The PDK used here is IHP SG13G2 with a modified .lib file: the timing, capacitance and power values were changed, while the .lef, .gds and wire RC files are unchanged. All results below are for the modified .lib, and differ from what the original PDK gives.

==> config.mk <==
export PLATFORM = ihp-sg13g2
export DESIGN_NAME = dsp_read_channel
export DESIGN_NICKNAME = d
export VERILOG_FILES = /design/src/rtl/dsp_read_channel.sv
export SDC_FILE = /design/constraint.sdc
export NUM_CORES = 1
export LEC_CHECK = 0
export BUFFER_PORTS_ARGS = -buffer_cell sg13g2_buf_2
export CAP_MARGIN = 20
export CORE_UTILIZATION = 37
export CTS_BUF_LIST = sg13g2_buf_4 sg13g2_buf_8 sg13g2_buf_16
export DETAILED_ROUTE_END_ITERATION = 16
export LIB_FILES = /design/modified/sg13g2_stdcell_typ_1p20V_25C.lib
export PLACE_DENSITY = 0.82
export SYNTH_ARGS = -nofsm -noshare
export SYNTH_HDL_FRONTEND = slang
export SYNTH_SLANG_ARGS = --single-unit
==> constraint.sdc <==
create_clock -name ACLK_i -period 2.2 [get_ports ACLK_i]
set_input_delay 0.66 -clock ACLK_i [delete_from_list [all_inputs] [get_ports ACLK_i]]
set_output_delay 0.66 -clock ACLK_i [all_outputs]
set_load 0.02 [all_outputs]
==> src/rtl/dsp_read_channel.sv <==
// Read-side dispatcher for one AXI4 master port: routes AR beats to slave arbiters and returns R bursts in issue order.
// Optional macro DSP_RD_R_SLICE_EN inserts a 2-entry registered skid slice on the R path to the master.
module dsp_read_channel #(
    parameter int SLV_AMT           = 2,
    parameter int OUTSTANDING_AMT   = 8,
    parameter int DATA_WIDTH        = 32,
    parameter int ADDR_WIDTH        = 32,
    parameter int TRANS_MST_ID_W    = 5,
    parameter int TRANS_BURST_W     = 2,
    parameter int TRANS_DATA_LEN_W  = 3,
    parameter int TRANS_DATA_SIZE_W = 3,
    parameter int TRANS_RD_RESP_W   = 2,
    parameter int SLV_ID_W          = $clog2(SLV_AMT),
    parameter int SLV_ID_MSB_IDX    = 30,
    parameter int SLV_ID_LSB_IDX    = 30
) (
    input  logic                                      ACLK_i,
    input  logic                                      ARESETn_i,
    input  logic [TRANS_MST_ID_W-1:0]                 m_ARID_i,
    input  logic [ADDR_WIDTH-1:0]                     m_ARADDR_i,
    input  logic [TRANS_BURST_W-1:0]                  m_ARBURST_i,
    input  logic [TRANS_DATA_LEN_W-1:0]               m_ARLEN_i,
    input  logic [TRANS_DATA_SIZE_W-1:0]              m_ARSIZE_i,
    input  logic                                      m_ARVALID_i,
    output logic                                      m_ARREADY_o,
    output logic [TRANS_MST_ID_W-1:0]                 m_RID_o,
    output logic [DATA_WIDTH-1:0]                     m_RDATA_o,
    output logic [TRANS_RD_RESP_W-1:0]                m_RRESP_o,
    output logic                                      m_RLAST_o,
    output logic                                      m_RVALID_o,
    input  logic                                      m_RREADY_i,
    output logic [TRANS_MST_ID_W*SLV_AMT-1:0]         sa_ARID_o,
    output logic [ADDR_WIDTH*SLV_AMT-1:0]             sa_ARADDR_o,
    output logic [TRANS_BURST_W*SLV_AMT-1:0]          sa_ARBURST_o,
    output logic [TRANS_DATA_LEN_W*SLV_AMT-1:0]       sa_ARLEN_o,
    output logic [TRANS_DATA_SIZE_W*SLV_AMT-1:0]      sa_ARSIZE_o,
    output logic [SLV_AMT-1:0]                        sa_ARVALID_o,
    input  logic [SLV_AMT-1:0]                        sa_ARREADY_i,
    output logic [SLV_AMT-1:0]                        sa_AR_outst_full_o,
    input  logic [TRANS_MST_ID_W*SLV_AMT-1:0]         sa_RID_i,
    input  logic [DATA_WIDTH*SLV_AMT-1:0]             sa_RDATA_i,
    input  logic [TRANS_RD_RESP_W*SLV_AMT-1:0]        sa_RRESP_i,
    input  logic [SLV_AMT-1:0]                        sa_RLAST_i,
    input  logic [SLV_AMT-1:0]                        sa_RVALID_i,
    output logic [SLV_AMT-1:0]                        sa_RREADY_o
);

    localparam int PTR_W = $clog2(OUTSTANDING_AMT);
    localparam int SEL_W = SLV_ID_MSB_IDX - SLV_ID_LSB_IDX + 1;

    typedef struct packed {
        logic [TRANS_MST_ID_W-1:0]  id;
        logic [DATA_WIDTH-1:0]      data;
        logic [TRANS_RD_RESP_W-1:0] resp;
        logic                       last;
    } r_beat_t;

    logic [PTR_W:0]          wr_ptr;
    logic [PTR_W:0]          rd_ptr;
    logic [SLV_ID_W-1:0]     fifo_q [OUTSTANDING_AMT];
    logic                    fifo_full;
    logic                    fifo_empty;
    logic [SEL_W-1:0]        ar_sel;
    logic [SLV_ID_W-1:0]     ar_sel_id;
    logic [SLV_AMT-1:0]      ar_match;
    logic                    ar_push;
    logic [SLV_ID_W-1:0]     head_id;
    logic [SLV_AMT-1:0]      head_sel;
    r_beat_t                 mux_beat;
    logic                    mux_rvalid;
    logic                    r_beat_ready;
    logic                    r_pop;

    assign fifo_empty = (wr_ptr == rd_ptr);
    assign fifo_full  = (wr_ptr[PTR_W-1:0] == rd_ptr[PTR_W-1:0]) && (wr_ptr[PTR_W] != rd_ptr[PTR_W]);

    // Out-of-range slave indices match no port, so the AR is never accepted.
    assign ar_sel = m_ARADDR_i[SLV_ID_MSB_IDX:SLV_ID_LSB_IDX];

    always_comb begin
        ar_match  = '0;
        ar_sel_id = '0;
        for (int k = 0; k < SLV_AMT; k++) begin
            if (32'(ar_sel) == 32'(k)) begin
                ar_match[k] = 1'b1;
                ar_sel_id   = SLV_ID_W'(k);
            end
        end
    end

    assign m_ARREADY_o  = ARESETn_i & ~fifo_full & (|(ar_match & sa_ARREADY_i));
    assign sa_ARVALID_o = (ARESETn_i && m_ARVALID_i && !fifo_full) ? ar_match : '0;
    assign ar_push      = m_ARVALID_i & m_ARREADY_o;

    assign sa_ARID_o          = ARESETn_i ? {SLV_AMT{m_ARID_i}}    : '0;
    assign sa_ARADDR_o        = ARESETn_i ? {SLV_AMT{m_ARADDR_i}}  : '0;
    assign sa_ARBURST_o       = ARESETn_i ? {SLV_AMT{m_ARBURST_i}} : '0;
    assign sa_ARLEN_o         = ARESETn_i ? {SLV_AMT{m_ARLEN_i}}   : '0;
    assign sa_ARSIZE_o        = ARESETn_i ? {SLV_AMT{m_ARSIZE_i}}  : '0;
    assign sa_AR_outst_full_o = {SLV_AMT{fifo_full}};

    always_ff @(posedge ACLK_i or negedge ARESETn_i) begin
        if (!ARESETn_i) begin
            wr_ptr <= '0;
            rd_ptr <= '0;
            for (int i = 0; i < OUTSTANDING_AMT; i++) begin
                fifo_q[i] <= '0;
            end
        end else begin
            if (ar_push) begin
                fifo_q[wr_ptr[PTR_W-1:0]] <= ar_sel_id;
                wr_ptr                    <= wr_ptr + (PTR_W+1)'(1);
            end
            if (r_pop) begin
                rd_ptr <= rd_ptr + (PTR_W+1)'(1);
            end
        end
    end

    // Slot 0 is selected while empty so the mux never forwards an unwritten entry.
    assign head_id = fifo_empty ? '0 : fifo_q[rd_ptr[PTR_W-1:0]];

    always_comb begin
        mux_beat   = '0;
        mux_rvalid = 1'b0;
        head_sel   = '0;
        for (int k = 0; k < SLV_AMT; k++) begin
            if (head_id == SLV_ID_W'(k)) begin
                head_sel[k]   = 1'b1;
                mux_beat.id   = sa_RID_i[TRANS_MST_ID_W*k +: TRANS_MST_ID_W];
                mux_beat.data = sa_RDATA_i[DATA_WIDTH*k +: DATA_WIDTH];
                mux_beat.resp = sa_RRESP_i[TRANS_RD_RESP_W*k +: TRANS_RD_RESP_W];
                mux_beat.last = sa_RLAST_i[k];
                mux_rvalid    = sa_RVALID_i[k] & ~fifo_empty;
            end
        end
    end

    assign sa_RREADY_o = (ARESETn_i && !fifo_empty && r_beat_ready) ? head_sel : '0;

`ifdef DSP_RD_R_SLICE_EN
    r_beat_t     slice_q [2];
    logic        slice_wr;
    logic        slice_rd;
    logic [1:0]  slice_cnt;
    logic        slice_full;
    logic        slice_in;
    logic        slice_out;

    assign slice_full   = (slice_cnt == 2'd2);
    assign slice_in     = mux_rvalid & ~slice_full;
    assign slice_out    = (slice_cnt != 2'd0) & m_RREADY_i;
    assign r_beat_ready = ~slice_full;
    // The burst retires from the order FIFO as soon as its last beat is captured.
    assign r_pop        = slice_in & mux_beat.last;

    always_ff @(posedge ACLK_i or negedge ARESETn_i) begin
        if (!ARESETn_i) begin
            slice_q[0] <= '0;
            slice_q[1] <= '0;
            slice_wr   <= 1'b0;
            slice_rd   <= 1'b0;
            slice_cnt  <= 2'd0;
        end else begin
            if (slice_in) begin
                slice_q[slice_wr] <= mux_beat;
                slice_wr          <= ~slice_wr;
            end
            if (slice_out) begin
                slice_rd <= ~slice_rd;
            end
            slice_cnt <= slice_cnt + 2'(slice_in) - 2'(slice_out);
        end
    end

    assign m_RVALID_o = (slice_cnt != 2'd0);
    assign m_RID_o    = slice_q[slice_rd].id;
    assign m_RDATA_o  = slice_q[slice_rd].data;
    assign m_RRESP_o  = slice_q[slice_rd].resp;
    assign m_RLAST_o  = slice_q[slice_rd].last;
`else
    assign r_beat_ready = m_RREADY_i;
    assign m_RVALID_o   = ARESETn_i & mux_rvalid;
    assign m_RID_o      = ARESETn_i ? mux_beat.id   : '0;
    assign m_RDATA_o    = ARESETn_i ? mux_beat.data : '0;
    assign m_RRESP_o    = ARESETn_i ? mux_beat.resp : '0;
    assign m_RLAST_o    = ARESETn_i ? mux_beat.last : 1'b0;
    assign r_pop        = m_RVALID_o & m_RREADY_i & m_RLAST_o;
`endif

endmodule
==> ihp-sg13g2_excerpts/config.mk <==
# From ihp-sg13g2/config.mk (excerpt)
# The design's config.mk overrides what is set with ?=.
export DONT_USE_CELLS += \
sg13g2_lgcp_1 \
sg13g2_sighold \
sg13g2_slgcp_1 \
sg13g2_dfrbp_2
export CORE_MARGIN ?= 17.5
export PLACE_DENSITY ?= 0.65
export MIN_ROUTING_LAYER    ?= Metal2
export MAX_ROUTING_LAYER    ?= Metal5
==> ihp-sg13g2_excerpts/tech.lef <==
# From ihp-sg13g2/lef/sg13g2_tech.lef (excerpt)
LAYER Metal1
  TYPE ROUTING ;
  DIRECTION HORIZONTAL ;
  PITCH 0.42 ;
  WIDTH 0.16 ;
END Metal1
LAYER Metal2
  TYPE ROUTING ;
  DIRECTION VERTICAL ;
  PITCH 0.48 ;
  WIDTH 0.20 ;
END Metal2
LAYER Metal3
  TYPE ROUTING ;
  DIRECTION HORIZONTAL ;
  PITCH 0.42 ;
  WIDTH 0.20 ;
END Metal3
LAYER Metal4
  TYPE ROUTING ;
  DIRECTION VERTICAL ;
  PITCH 0.48 ;
  WIDTH 0.20 ;
END Metal4
LAYER Metal5
  TYPE ROUTING ;
  DIRECTION HORIZONTAL ;
  PITCH 0.42 ;
  WIDTH 0.20 ;
END Metal5
# From ihp-sg13g2/lef/sg13g2_stdcell.lef (excerpt)
SITE CoreSite
  CLASS CORE ;
  SIZE 0.48 BY 3.78 ;
END CoreSite
==> ihp-sg13g2_excerpts/setRC.tcl <==
# From ihp-sg13g2/setRC.tcl (excerpt)
# Resistance in kohm and capacitance in pF, per um of wire. Final timing uses extracted values instead.
set_layer_rc -layer Metal2 -resistance 2.53519E-03 -capacitance 1.69121E-04
set_layer_rc -layer Metal3 -resistance 1.54329E-03 -capacitance 1.82832E-04
set_layer_rc -layer Metal4 -resistance 6.31424E-04 -capacitance 1.66454E-04
set_layer_rc -layer Metal5 -resistance 6.84051E-04 -capacitance 8.57431E-05
set_wire_rc -signal -resistance 2.07259E-03 -capacitance 1.73072E-04
set_wire_rc -clock -resistance 2.48603E-03 -capacitance 1.44812E-04
==> ihp-sg13g2_excerpts/modified/cells.lib <==
/* modified .lib (not the original values) */
/* An excerpt, not the whole library; the values are the modified ones that the flow read. It holds,
   for a selection of cell families, the type with the most instances after synthesis (run 1). It
   also covers part of the worst setup path after layout (run 1). Delay tables are given for some
   arcs of that path, cut to the rows and columns near its slews and loads. Where several tables fit
   an arc's edges, the slowest sets its delay; tables that set no delay on this path are left out.
   Further tables are examples, with their first few index points only. Other cells, attributes and
   tables are omitted. */
/* /design/modified/sg13g2_stdcell_typ_1p20V_25C.lib (modified) */
library (sg13g2_stdcell_typ_1p20V_25C) {
  delay_model : table_lookup;
  capacitive_load_unit (1,pf);
  leakage_power_unit : "1pW";
  time_unit : "1ns";
  voltage_unit : "1V";
  nom_voltage : 1.2;
  power_lut_template (POWER_7x7ds1) {
    variable_1 : input_transition_time;
    variable_2 : total_output_net_capacitance;
  }
  lu_table_template (TIMING_DELAY_7x7ds1) {
    variable_1 : input_net_transition;
    variable_2 : total_output_net_capacitance;
  }
  power_lut_template (passive_POWER_7x1ds1) {
    variable_1 : input_transition_time;
  }
  cell (sg13g2_a221oi_1) {
    area : 14.5152;
    cell_leakage_power : 97.8707;
    pin (Y) {
      direction : "output";
      function : "!((A1*A2)+(B1*B2)+C1)";
      max_capacitance : 0.3;
      timing () {
        related_pin : "A1";
        timing_sense : negative_unate;
        timing_type : combinational;
        cell_rise (TIMING_DELAY_7x7ds1) {
          index_1 ("0.0186, 0.0966");
          index_2 ("0.001, 0.0234, 0.039");
          values ( \
            "0.149506, 0.43029, 0.622889", \
            "0.189192, 0.47292, 0.665998" \
          );
        }
      }
    }
    pin (A1) {
      direction : "input";
      capacitance : 0.00213592;
    }
    pin (A2) {
      direction : "input";
      capacitance : 0.00216178;
    }
    pin (B1) {
      direction : "input";
      capacitance : 0.00210566;
    }
    pin (B2) {
      direction : "input";
      capacitance : 0.00217482;
    }
    pin (C1) {
      direction : "input";
      capacitance : 0.00205625;
    }
  }
  cell (sg13g2_and2_1) {
    area : 9.072;
    cell_leakage_power : 86.6943;
    pin (X) {
      direction : "output";
      function : "(A*B)";
      max_capacitance : 0.3;
      timing () {
        related_pin : "B";
        timing_sense : positive_unate;
        timing_type : combinational;
        cell_fall (TIMING_DELAY_7x7ds1) {
          index_1 ("0.0186, 0.0966");
          index_2 ("0.001, 0.0234");
          values ( \
            "0.0829505, 0.159253", \
            "0.131444, 0.209273" \
          );
        }
      }
      internal_power () {
        related_pin : "B";
        rise_power (POWER_7x7ds1) {
          index_1 ("0.0186, 0.0966");
          index_2 ("0.001, 0.0234, 0.039");
          values ( \
            "0.00500616, 0.005264, 0.0052655", \
            "0.00484822, 0.00507903, 0.00514074" \
          );
        }
      }
    }
    pin (A) {
      direction : "input";
      capacitance : 0.00188149;
    }
    pin (B) {
      direction : "input";
      capacitance : 0.00187673;
    }
  }
  cell (sg13g2_buf_1) {
    area : 7.2576;
    cell_leakage_power : 94.8726;
    pin (X) {
      direction : "output";
      function : "A";
      max_capacitance : 0.3;
      timing () {
        related_pin : "A";
        timing_sense : positive_unate;
        timing_type : combinational;
        cell_rise (TIMING_DELAY_7x7ds1) {
          index_1 ("0.0186, 0.0966");
          index_2 ("0.001, 0.0234");
          values ( \
            "0.0606351, 0.140684", \
            "0.101229, 0.182058" \
          );
        }
      }
    }
    pin (A) {
      direction : "input";
      capacitance : 0.00160701;
    }
  }
  cell (sg13g2_dfrbpq_1) {
    area : 48.9888;
    cell_leakage_power : 638.145;
    pin (Q) {
      direction : "output";
      function : "IQ";
      max_capacitance : 0.3;
    }
    pin (CLK) {
      direction : "input";
      capacitance : 0.0026035;
      internal_power () {
        rise_power (passive_POWER_7x1ds1) {
          index_1 ("0.0186, 0.0966");
          values ( \
            "0.0086165, 0.00831519" \
          );
        }
      }
    }
    pin (D) {
      direction : "input";
      capacitance : 0.00133444;
    }
    pin (RESET_B) {
      direction : "input";
      capacitance : 0.00478146;
    }
    ff (IQ,IQN) {
      clear : "RESET_B'";
      clocked_on : "CLK";
      next_state : "D";
    }
  }
  cell (sg13g2_dfrbpq_2) {
    area : 50.8032;
    pin (Q) {
      direction : "output";
      function : "IQ";
      max_capacitance : 0.6;
      timing () {
        related_pin : "CLK";
        timing_sense : non_unate;
        timing_type : rising_edge;
        cell_fall (TIMING_DELAY_7x7ds1) {
          index_1 ("0.0186, 0.0966, 0.174");
          index_2 ("0.001, 0.0468");
          values ( \
            "0.130101, 0.178752", \
            "0.159411, 0.208006", \
            "0.179157, 0.227748" \
          );
        }
      }
    }
    pin (CLK) {
      direction : "input";
      capacitance : 0.00261232;
    }
    pin (D) {
      direction : "input";
      capacitance : 0.00133788;
    }
    pin (RESET_B) {
      direction : "input";
      capacitance : 0.00482288;
    }
    ff (IQ,IQN) {
      clear : "RESET_B'";
      clocked_on : "CLK";
      next_state : "D";
    }
  }
  cell (sg13g2_inv_1) {
    area : 5.4432;
    cell_leakage_power : 46.6224;
    pin (Y) {
      direction : "output";
      function : "!(A)";
      max_capacitance : 0.3;
      timing () {
        related_pin : "A";
        timing_sense : negative_unate;
        timing_type : combinational;
        cell_rise (TIMING_DELAY_7x7ds1) {
          index_1 ("0.0186, 0.0966");
          index_2 ("0.001, 0.0234, 0.039");
          values ( \
            "0.0287906, 0.118856, 0.179392", \
            "0.0557668, 0.178331, 0.241279" \
          );
        }
      }
    }
    pin (A) {
      direction : "input";
      capacitance : 0.00226529;
    }
  }
  cell (sg13g2_mux2_1) {
    area : 18.144;
    cell_leakage_power : 298.07;
    pin (X) {
      direction : "output";
      function : "(!S*A0)+(S*A1)";
      max_capacitance : 0.3;
      timing () {
        related_pin : "S";
        timing_sense : negative_unate;
        timing_type : combinational;
        when : "(A0 * !A1)";
        cell_fall (TIMING_DELAY_7x7ds1) {
          index_1 ("0.0186, 0.0966");
          index_2 ("0.001, 0.0234");
          values ( \
            "0.113658, 0.167841", \
            "0.141033, 0.195158" \
          );
        }
      }
      internal_power () {
        related_pin : "S";
        rise_power (POWER_7x7ds1) {
          index_1 ("0.0186, 0.0966, 0.174");
          index_2 ("0.001, 0.0234, 0.039");
          values ( \
            "0.00499222, 0.00520155, 0.00521668", \
            "0.00494199, 0.0051407, 0.00517282", \
            "0.00492483, 0.0050846, 0.00511848" \
          );
        }
      }
    }
    pin (A0) {
      direction : "input";
      capacitance : 0.00194638;
    }
    pin (A1) {
      direction : "input";
      capacitance : 0.00201923;
    }
    pin (S) {
      direction : "input";
      capacitance : 0.00353522;
    }
  }
  cell (sg13g2_nand2_1) {
    area : 7.2576;
    cell_leakage_power : 62.5591;
    pin (Y) {
      direction : "output";
      function : "!(A*B)";
      max_capacitance : 0.3;
    }
    pin (A) {
      direction : "input";
      capacitance : 0.00216445;
    }
    pin (B) {
      direction : "input";
      capacitance : 0.00223359;
    }
  }
  cell (sg13g2_nand2_2) {
    area : 10.8864;
    pin (Y) {
      direction : "output";
      function : "!(A*B)";
      max_capacitance : 0.6;
      timing () {
        related_pin : "A";
        timing_sense : negative_unate;
        timing_type : combinational;
        cell_rise (TIMING_DELAY_7x7ds1) {
          index_1 ("0.0186, 0.0966");
          index_2 ("0.001, 0.0468");
          values ( \
            "0.0257604, 0.109233", \
            "0.0491046, 0.162984" \
          );
        }
      }
    }
    pin (A) {
      direction : "input";
      capacitance : 0.00419372;
    }
    pin (B) {
      direction : "input";
      capacitance : 0.00428485;
    }
  }
  cell (sg13g2_nor2_1) {
    area : 7.2576;
    cell_leakage_power : 72.1434;
    pin (Y) {
      direction : "output";
      function : "!(A+B)";
      max_capacitance : 0.3;
      timing () {
        related_pin : "A";
        timing_sense : negative_unate;
        timing_type : combinational;
        cell_rise (TIMING_DELAY_7x7ds1) {
          index_1 ("0.0186, 0.0966");
          index_2 ("0.001, 0.0234, 0.039");
          values ( \
            "0.0465622, 0.191938, 0.291593", \
            "0.0728278, 0.226484, 0.326474" \
          );
        }
      }
    }
    pin (A) {
      direction : "input";
      capacitance : 0.0031319;
    }
    pin (B) {
      direction : "input";
      capacitance : 0.00300663;
    }
  }
  cell (sg13g2_or4_1) {
    area : 14.5152;
    cell_leakage_power : 146.449;
    pin (X) {
      direction : "output";
      function : "(A+B+C+D)";
      max_capacitance : 0.3;
      timing () {
        related_pin : "A";
        timing_sense : positive_unate;
        timing_type : combinational;
        cell_fall (TIMING_DELAY_7x7ds1) {
          index_1 ("0.0186, 0.0966");
          index_2 ("0.001, 0.0234");
          values ( \
            "0.231043, 0.338882", \
            "0.263512, 0.371325" \
          );
        }
      }
    }
    pin (A) {
      direction : "input";
      capacitance : 0.00183737;
    }
    pin (B) {
      direction : "input";
      capacitance : 0.00177298;
    }
    pin (C) {
      direction : "input";
      capacitance : 0.00174972;
    }
    pin (D) {
      direction : "input";
      capacitance : 0.00169143;
    }
  }
  cell (sg13g2_xor2_1) {
    area : 14.5152;
    cell_leakage_power : 245.807;
    pin (X) {
      direction : "output";
      function : "(A^B)";
      max_capacitance : 0.3;
      timing () {
        related_pin : "A";
        timing_sense : positive_unate;
        timing_type : combinational;
        when : "!B";
        cell_fall (TIMING_DELAY_7x7ds1) {
          index_1 ("0.0186, 0.0966");
          index_2 ("0.001, 0.0234, 0.039");
          values ( \
            "0.0929163, 0.158141, 0.19568", \
            "0.123577, 0.189877, 0.227602" \
          );
        }
      }
    }
    pin (A) {
      direction : "input";
      capacitance : 0.00545801;
    }
    pin (B) {
      direction : "input";
      capacitance : 0.00487883;
    }
  }
}
Results with the modified .lib:
Use of the excerpt's cells after synthesis (run 1)
{"lib_cell": "and2_1", "n": 86, "area_um2": 780.2}
{"lib_cell": "buf_1", "n": 58, "area_um2": 420.9}
{"lib_cell": "mux2_1", "n": 52, "area_um2": 943.5}
{"lib_cell": "dfrbpq_1", "n": 16, "area_um2": 783.8}
{"lib_cell": "nand2_1", "n": 11, "area_um2": 79.8}
{"lib_cell": "xor2_1", "n": 9, "area_um2": 130.6}
{"lib_cell": "nor2_1", "n": 5, "area_um2": 36.3}
{"lib_cell": "a221oi_1", "n": 4, "area_um2": 58.1}
{"lib_cell": "inv_1", "n": 3, "area_um2": 16.3}
{"lib_cell": "or4_1", "n": 1, "area_um2": 14.5}
{"lib_cell": "types not in the excerpt (16)", "n": 34, "area_um2": 462.7}
{"lib_cell": "all cells", "n": 279, "area_um2": 3726.8}

Worst setup path after layout (run 1), arc by arc
Extracted parasitics: loads include the wires, and delays are computed at the effective capacitance, not at the whole load.
{"block": "layout_path_start", "kind": "register to output", "launch_clk_at_ns": 0.2167}
{"lib_cell": "dfrbpq_2", "pins": "CLK -> Q", "edge_in_out": "rise -> fall", "input_wire_delay_ns": 0.0000, "input_transition_ns": 0.0414, "fanout": 5, "load_cap_pF": 0.0290, "arc_delay_ns": 0.1682}
{"lib_cell": "xor2_1", "pins": "A -> X", "edge_in_out": "fall -> fall", "input_wire_delay_ns": 0.0002, "input_transition_ns": 0.0444, "fanout": 2, "load_cap_pF": 0.0078, "arc_delay_ns": 0.1228}
{"lib_cell": "or4_1", "pins": "A -> X", "edge_in_out": "fall -> fall", "input_wire_delay_ns": 0.0001, "input_transition_ns": 0.0694, "fanout": 2, "load_cap_pF": 0.0090, "arc_delay_ns": 0.2909}
{"lib_cell": "nand2_2", "pins": "A -> Y", "edge_in_out": "fall -> rise", "input_wire_delay_ns": 0.0001, "input_transition_ns": 0.0738, "fanout": 4, "load_cap_pF": 0.0234, "arc_delay_ns": 0.0936}
{"lib_cell": "buf_1", "pins": "A -> X", "edge_in_out": "rise -> rise", "input_wire_delay_ns": 0.0002, "input_transition_ns": 0.0815, "fanout": 1, "load_cap_pF": 0.0109, "arc_delay_ns": 0.1289}
{"lib_cell": "buf_8", "pins": "A -> X", "edge_in_out": "rise -> rise", "input_wire_delay_ns": 0.0002, "input_transition_ns": 0.0659, "fanout": 5, "load_cap_pF": 0.0262, "arc_delay_ns": 0.1083}
{"lib_cell": "mux2_1", "pins": "S -> X", "edge_in_out": "rise -> fall", "input_wire_delay_ns": 0.0001, "input_transition_ns": 0.0342, "fanout": 1, "load_cap_pF": 0.0036, "arc_delay_ns": 0.1254}
{"lib_cell": "and2_1", "pins": "B -> X", "edge_in_out": "fall -> fall", "input_wire_delay_ns": 0.0000, "input_transition_ns": 0.0297, "fanout": 1, "load_cap_pF": 0.0031, "arc_delay_ns": 0.0970}
{"lib_cell": "buf_2", "pins": "A -> X", "edge_in_out": "fall -> fall", "input_wire_delay_ns": 0.0000, "input_transition_ns": 0.0310, "fanout": 1, "load_cap_pF": 0.0249, "arc_delay_ns": 0.1203}
{"block": "layout_path_end", "arrival_ns": 1.4737, "required_time_ns": 1.5400, "setup_slack_ns": 0.0663}

Results with the modified .lib:
==> impl_metrics.json, run 1 <==
{
  "cp-end-kind": "output port",
  "synth.distinct_cells": 26,
  "criticalPathCategory": "flop to output port",
  "synth.yosys.seq_area_share": 0.210,
  "drtIter0Drc": 182,
  "dieArea_um2": 18300,
  "critPathSlowestCell": "or4_1",
  "grt_pass1_wl_um": 20200,
  "finalWirelength_um": 15000,
  "clk_pin_slew_ns": 0.04,
  "hpwl_um": 13400,
  "path_cells": "xor2_1, or4_1, nand2_2, buf_1, buf_8, mux2_1, and2_1, buf_2",
  "start_kind": "flop",
  "period_share": 0.970,
  "yosysTopAreaCell": "mux2_1",
  "track_usage": 0.100,
  "slew_headroom": 0.895,
  "r2r_setup_slack_ns": 0.58,
  "switchingPower_w": 0.000938,
  "fin_crit_ns": 2.13,
  "timing.rr.end": "rd_ptr[3]",
  "slowest_delay_ns": 0.29,
  "finalSetupViolations": 0,
  "die_x_um": 135,
  "cts_hold_buf": 0,
  "gp_congestion": 0.587,
  "port_buffers": 270,
  "fanout_violations": 0,
  "crit_required_ns": 1.54,
  "core_um2": 9810,
  "yosysTopAreaCellShare": 0.253,
  "hp-start": "fifo_q[1]",
  "timing.clock.skew_ns": 0.00267,
  "dieHeight_um": 135,
  "tritoncts": "built",
  "clkSinkCount": 16,
  "p_seq_frac": 0.213,
  "vias_per_cell": 5.08,
  "nNetsFinal": 665,
  "hp-class": "flop to flop",
  "drtPass1Iterations": 4,
  "syn-cell-area_um2": 3730,
  "ys_seq_elements": 16,
  "pwr_density_cell_nw_per_um2": 391,
  "syn_inst": 279,
  "numCtsBuffers": 5,
  "yosys-top-cells-area": "mux2_1 (25%), dfrbpq_1 (21%), and2_1 (21%)",
  "hold_viol_final": 0,
  "antenna_cells": 0,
  "status": "finished, final reports clean",
  "comb_power_share": 0.733,
  "p_sw_frac": 0.388,
  "clk_latency_ns": 0.22,
  "syn_avg_cell_area_um2": 13.4,
  "cp.arrival_ns": 1.47,
  "drc": 0,
  "ir_drop_mv": 6.47,
  "num_vias": 2690,
  "ant_nets": 0,
  "place_area_um2": 5840,
  "r2r_cells": 7,
  "wl_per_cell_um": 28.3,
  "max_freq_mhz": 469,
  "area_growth_pct": 66.1,
  "design_area_um2": 6190,
  "maxSlewViolCount": 0,
  "internal-power_w": 0.00148,
  "cap_violations": 0,
  "rows": 26,
  "tap_cells": 0,
  "cts_buffer_depth": 2,
  "grt_pass1_vias": 2704,
  "path_max_fanout": 5,
  "finalSetupTns_ns": 0,
  "antenna_found_initial": 0,
  "hold_path_depth": 1,
  "htreeDepth": 2,
  "timing.rr.start": "rd_ptr[1]",
  "cts-root-buf": "buf_4",
  "overflow": 0,
  "syn_nets": 412,
  "holdPathEnd": "fifo_q[1]",
  "p_leak_nw": 235,
  "start_util": 0.380,
  "grt_max_degree": 9,
  "ios": 271,
  "drive_gt1_frac": 0.555,
  "worst_slew_pin_slew_ns": 0.263,
  "yosysWarnings": 1,
  "power_frac_clock": 0.054
}
-- worst max-delay path, delay by kind of cell, from the launching register on --
family                    cells  cell delay [ns]
xor gates and xnor gates      1             0.12
buffers and inverters         3             0.36
DFF                           1             0.17
muxes                         1             0.13
and+or+nand+nor               3             0.48
-- routing by layer --
layer | wire length, um | GRT usage | share of wire
Metal5 | 0 | 0 | 0
Metal4 | 467 | 0.00595 | 0.031
Metal3 | 6550 | 0.152 | 0.44
Metal2 | 8000 | 0.256 | 0.53
-- flip-flops by register name, indices dropped and copies added, names as in the netlist --
| register | count |
|---|---|
| fifo_q | 8 |
| rd_ptr | 4 |
| wr_ptr | 4 |
-- worst max-delay path by stage --
stage,startpoint,end,cells past startpoint
2_1_floorplan,ARESETn_i,sa_ARADDR_o[32],5
3_3_place_gp,wr_ptr[1],m_RDATA_o[26],7
3_5_place_dp,wr_ptr[1],m_RDATA_o[30],7
4_1_cts,wr_ptr[1],m_RDATA_o[12],7
5_1_grt,wr_ptr[2],m_RDATA_o[16],8
6_report,rd_ptr[1],m_RDATA_o[16],8
-- area by class of cell --
class / instances / area (um2)
clock buffer: 5 / 72.6
timing repair buffer: 312 / 2950
fill: 521 / 3620
multi-input combinational: 194 / 2360
inverter: 3 / 16.3
sequential: 16 / 791
-- synth_stat cells --
master / n
buf_16: 1
xor2_1: 9
nand3b_1: 1
and3_1: 2
buf_1: 58
nor2_1: 5
a221oi_1: 4
mux2_1: 52
buf_2: 2
mux4_1: 1
nand4_1: 3
dfrbpq_1: 16
buf_8: 2
a21oi_1: 2
nand2b_1: 1
or4_1: 1
and2_1: 86
nand2_1: 11
buf_4: 3
nor3_1: 2
nor4_1: 1
nor2b_1: 2
a21o_1: 1
inv_1: 3
nand3_1: 6
xnor2_1: 4
-- power groups by stage --
stage                     Clock [W]  Combinational, W  Sequential, W
after global routing       0.000146           0.00191       0.000527
after global placement            0           0.00135       0.000518
final                      0.000130           0.00177       0.000515
after CTS                  0.000133           0.00143       0.000520
after floorplan                   0           0.00106       0.000477
after detailed placement          0           0.00139       0.000525
-- logic make-up (layout without fill, tap and decap cells) --
kind of cell              Yosys count  in the layout  share of synthesized area
buffers and inverters              69            320                      0.159
xor gates and xnor gates           13             13                     0.0506
DFF                                16             16                      0.210
and+or+nand+nor                   121            121                      0.293
muxes                              53             53                      0.263
AOI/OAI and AO/OA                   7              7                     0.0239
-- layout by cell type (no fill, tap or decap), drive strengths merged, types with 3 or more instances in the layout --
| master | count |
|---|---|
| buf | 317 |
| and2 | 86 |
| mux2 | 52 |
| dfrbpq | 16 |
| nand2 | 11 |
| xor2 | 9 |
| nand3 | 6 |
| nor2 | 5 |
| xnor2 | 4 |
| a221oi | 4 |
| inv | 3 |
| nand4 | 3 |
-- per-stage QoR --
stage                     worst slack [ns]  cells   util  hold slack [ns]  power [W]
final                               0.0663    530  0.631            0.247    0.00242
after CTS                          0.00467    522  0.606            0.249    0.00209
after global routing               -0.0145    530  0.631            0.259    0.00259
after global placement               0.128    516  0.596            0.237    0.00187
after detailed placement             0.111    516  0.596            0.240    0.00192
after floorplan                     0.0340    279      -            0.229    0.00154
-- repair_timing --
action / 4_1_cts / 5_1_grt
setup buffers: 1 / 8
gates resized for setup: 7 / 25
endpoints found under the setup margin: 40 / 40
pin swaps: 1 / 3
No activity file was read; power rests on OpenSTA's default activity.
==> run 2: changes to the inputs <==
--- a/config.mk
+++ b/config.mk
@@ -7,6 +7,7 @@
 export LEC_CHECK = 0
 export BUFFER_PORTS_ARGS = -buffer_cell sg13g2_buf_2
 export CAP_MARGIN = 20
+export CORE_ASPECT_RATIO = 0.8
 export CORE_UTILIZATION = 37
 export CTS_BUF_LIST = sg13g2_buf_4 sg13g2_buf_8 sg13g2_buf_16
 export DETAILED_ROUTE_END_ITERATION = 16
Results with the modified .lib:
==> run 2 against run 1 <==
Net effect:
- clock-buffer cell count did not move
- combinational power fell by 5%
- maximum frequency decreased by 0.30%
- sequential share of layout area shrank 0.11 points
- clock skew is essentially flat
- hold slack lost 0.0019 ns
- flip-flop and latch count is the same
- largest power group unchanged
==> impl_metrics.json, run 2 (synthesis results as in run 1) <==
{
  "cpMostUsedCell": "buf_2",
  "track_usage": 0.107,
  "fin_total_pwr_w": 0.00235,
  "crit_buf_inv": 4,
  "die_x_um": 147,
  "cp_top_family": "buffers and inverters",
  "fillers": 515,
  "pwr_density_cell_nw_per_um2": 376,
  "dieHeight_um": 125,
  "p_sw_frac": 0.404,
  "criticalPathCategory": "primary input to output port",
  "port_buffers": 270,
  "place_area_um2": 5900,
  "clk_latency_ns": 0.22,
  "clkSinkCount": 16,
  "crit_required_ns": 1.54,
  "num_vias": 2633,
  "nNetsFinal": 670,
  "critPathSlowestCell": "nand3_1",
  "grt_max_degree": 9,
  "dieArea_um2": 18400,
  "final_cell_mix": "buf_2 (279), and2_1 (85), mux2_1 (52)",
  "ir_drop_mv": 4.88,
  "drtPass1Iterations": 4,
  "hold_viol_final": 0,
  "tap_cells": 0,
  "drtIter0Drc": 213,
  "cp.arrival_ns": 1.48,
  "finalSetupTns_ns": 0,
  "multiInputGateArea_um2": 2360,
  "path_max_fanout": 8,
  "finalWirelength_um": 15700,
  "antenna_found_initial": 0,
  "period_share": 0.973,
  "design_area_um2": 6240,
  "switchingPower_w": 0.000948,
  "layout_commonest_cell": "buf_2",
  "antenna_cells": 0,
  "slew_headroom": 0.908,
  "status": "finished, final reports clean",
  "grt_pass1_vias": 2702,
  "drc": 0,
  "start_util": 0.383,
  "area_growth_pct": 67.5,
  "vias_per_cell": 4.92,
  "comb_power_share": 0.720,
  "power_frac_clock": 0.056,
  "fin_ws_ns": 0.0598,
  "p_leak_nw": 228,
  "worst_slew_pin_slew_ns": 0.230,
  "fanout_violations": 0,
  "drive_gt1_frac": 0.568,
  "internal-power_w": 0.00140,
  "path_cells": "buf_4, buf_2, buf_2, nand3_1, nor2_1, buf_2",
  "numCtsBuffers": 5,
  "timing.clock.skew_ns": 0.00232,
  "ff_latch_area_um2": 791,
  "cts-root-buf": "buf_4",
  "top_regs": "fifo_q (8), rd_ptr (4), wr_ptr (4)",
  "grt_pass1_wl_um": 21700,
  "maxSlewViolCount": 0,
  "cap_violations": 0,
  "htreeDepth": 2,
  "largest_register_ff_count": 8,
  "p_seq_frac": 0.225,
  "slowest_delay_ns": 0.21,
  "finalSetupViolations": 0,
  "max_freq_mhz": 467,
  "ant_nets": 0,
  "hpwl_um": 13900,
  "rows": 23,
  "hp-class": "flop to flop",
  "gp_congestion": 0.614,
  "ios": 271,
  "core_um2": 9720,
  "overflow": 0,
  "postLayoutCoreUtil": 0.642,
  "dp_slack_ns": -0.139,
  "largest_register": "fifo_q",
  "tritoncts": "built",
  "cts_buffer_depth": 2,
  "fin_crit_ns": 2.14,
  "clk_pin_slew_ns": 0.04,
  "start_kind": "primary input",
  "cp-end-kind": "output port",
  "wl_per_cell_um": 29.3
}
==> run 2: cell count changes in the layout (fill, tap and decap cells not counted), sizes merged <==
cell / before / now
buf: 317 / 322
==> run 2: repair_timing <==
| action | in CTS | in global routing |
|---|---|---|
| hold endpoints to repair | 0 | 0 |
| hold buffers | 0 | 0 |
| endpoints found under the setup margin | 74 | 102 |
| gates resized for setup | 15 | 27 |
| setup buffers | 2 | 5 |
| pin swaps | 3 | 3 |
==> run 2: final cells by class <==
type                       count  share of cell area
timing repair buffer         317               0.481
multi-input combinational    194               0.378
sequential                    16               0.127
clock buffer                   5              0.0116
inverter                       3             0.00262
==> run 2: stage by stage <==
stage / hold WS [ns] / instances
5_1_grt: 0.253 / 535
4_1_cts: 0.249 / 530
6_report: 0.245 / 535
3_5_place_dp: 0.240 / 523
2_1_floorplan: 0.229 / 279
3_3_place_gp: 0.236 / 521
==> run 2: worst paths after layout <==
kind,from,endpoint,slack [ns],cells past startpoint
min reg2reg,fifo_q[1],fifo_q[1],0.25,1
max in group asynchronous,ARESETn_i,fifo_q[2],1.14,4
max,ARESETn_i,sa_RREADY_o[0],0.06,6
min,fifo_q[1],fifo_q[1],0.25,1
min in group asynchronous,ARESETn_i,rd_ptr[2],0.64,1
max reg2reg,wr_ptr[1],rd_ptr[2],0.62,7
==> run 2: power by group through the flow <==
| stage | combinational, W | sequential, W | clock (W) |
|---|---|---|---|
| floorplan | 0.00106 | 0.000477 | 0 |
| global placement | 0.00137 | 0.000520 | 0 |
| detailed placement | 0.00141 | 0.000525 | 0 |
| CTS | 0.00147 | 0.000521 | 0.000134 |
| global route | 0.00183 | 0.000539 | 0.000145 |
| finish | 0.00169 | 0.000528 | 0.000131 |
==> run 2: routing by layer <==
| metal | wire length, um | vias up | GRT usage | share of wire |
|---|---|---|---|---|
| Metal1 | - | 1395 | - | - |
| Metal2 | 7970 | 1204 | 0.258 | 0.51 |
| Metal3 | 7520 | 34 | 0.180 | 0.48 |
| Metal4 | 170 | 0 | 0 | 0.011 |
| Metal5 | 0 | - | 0 | 0 |
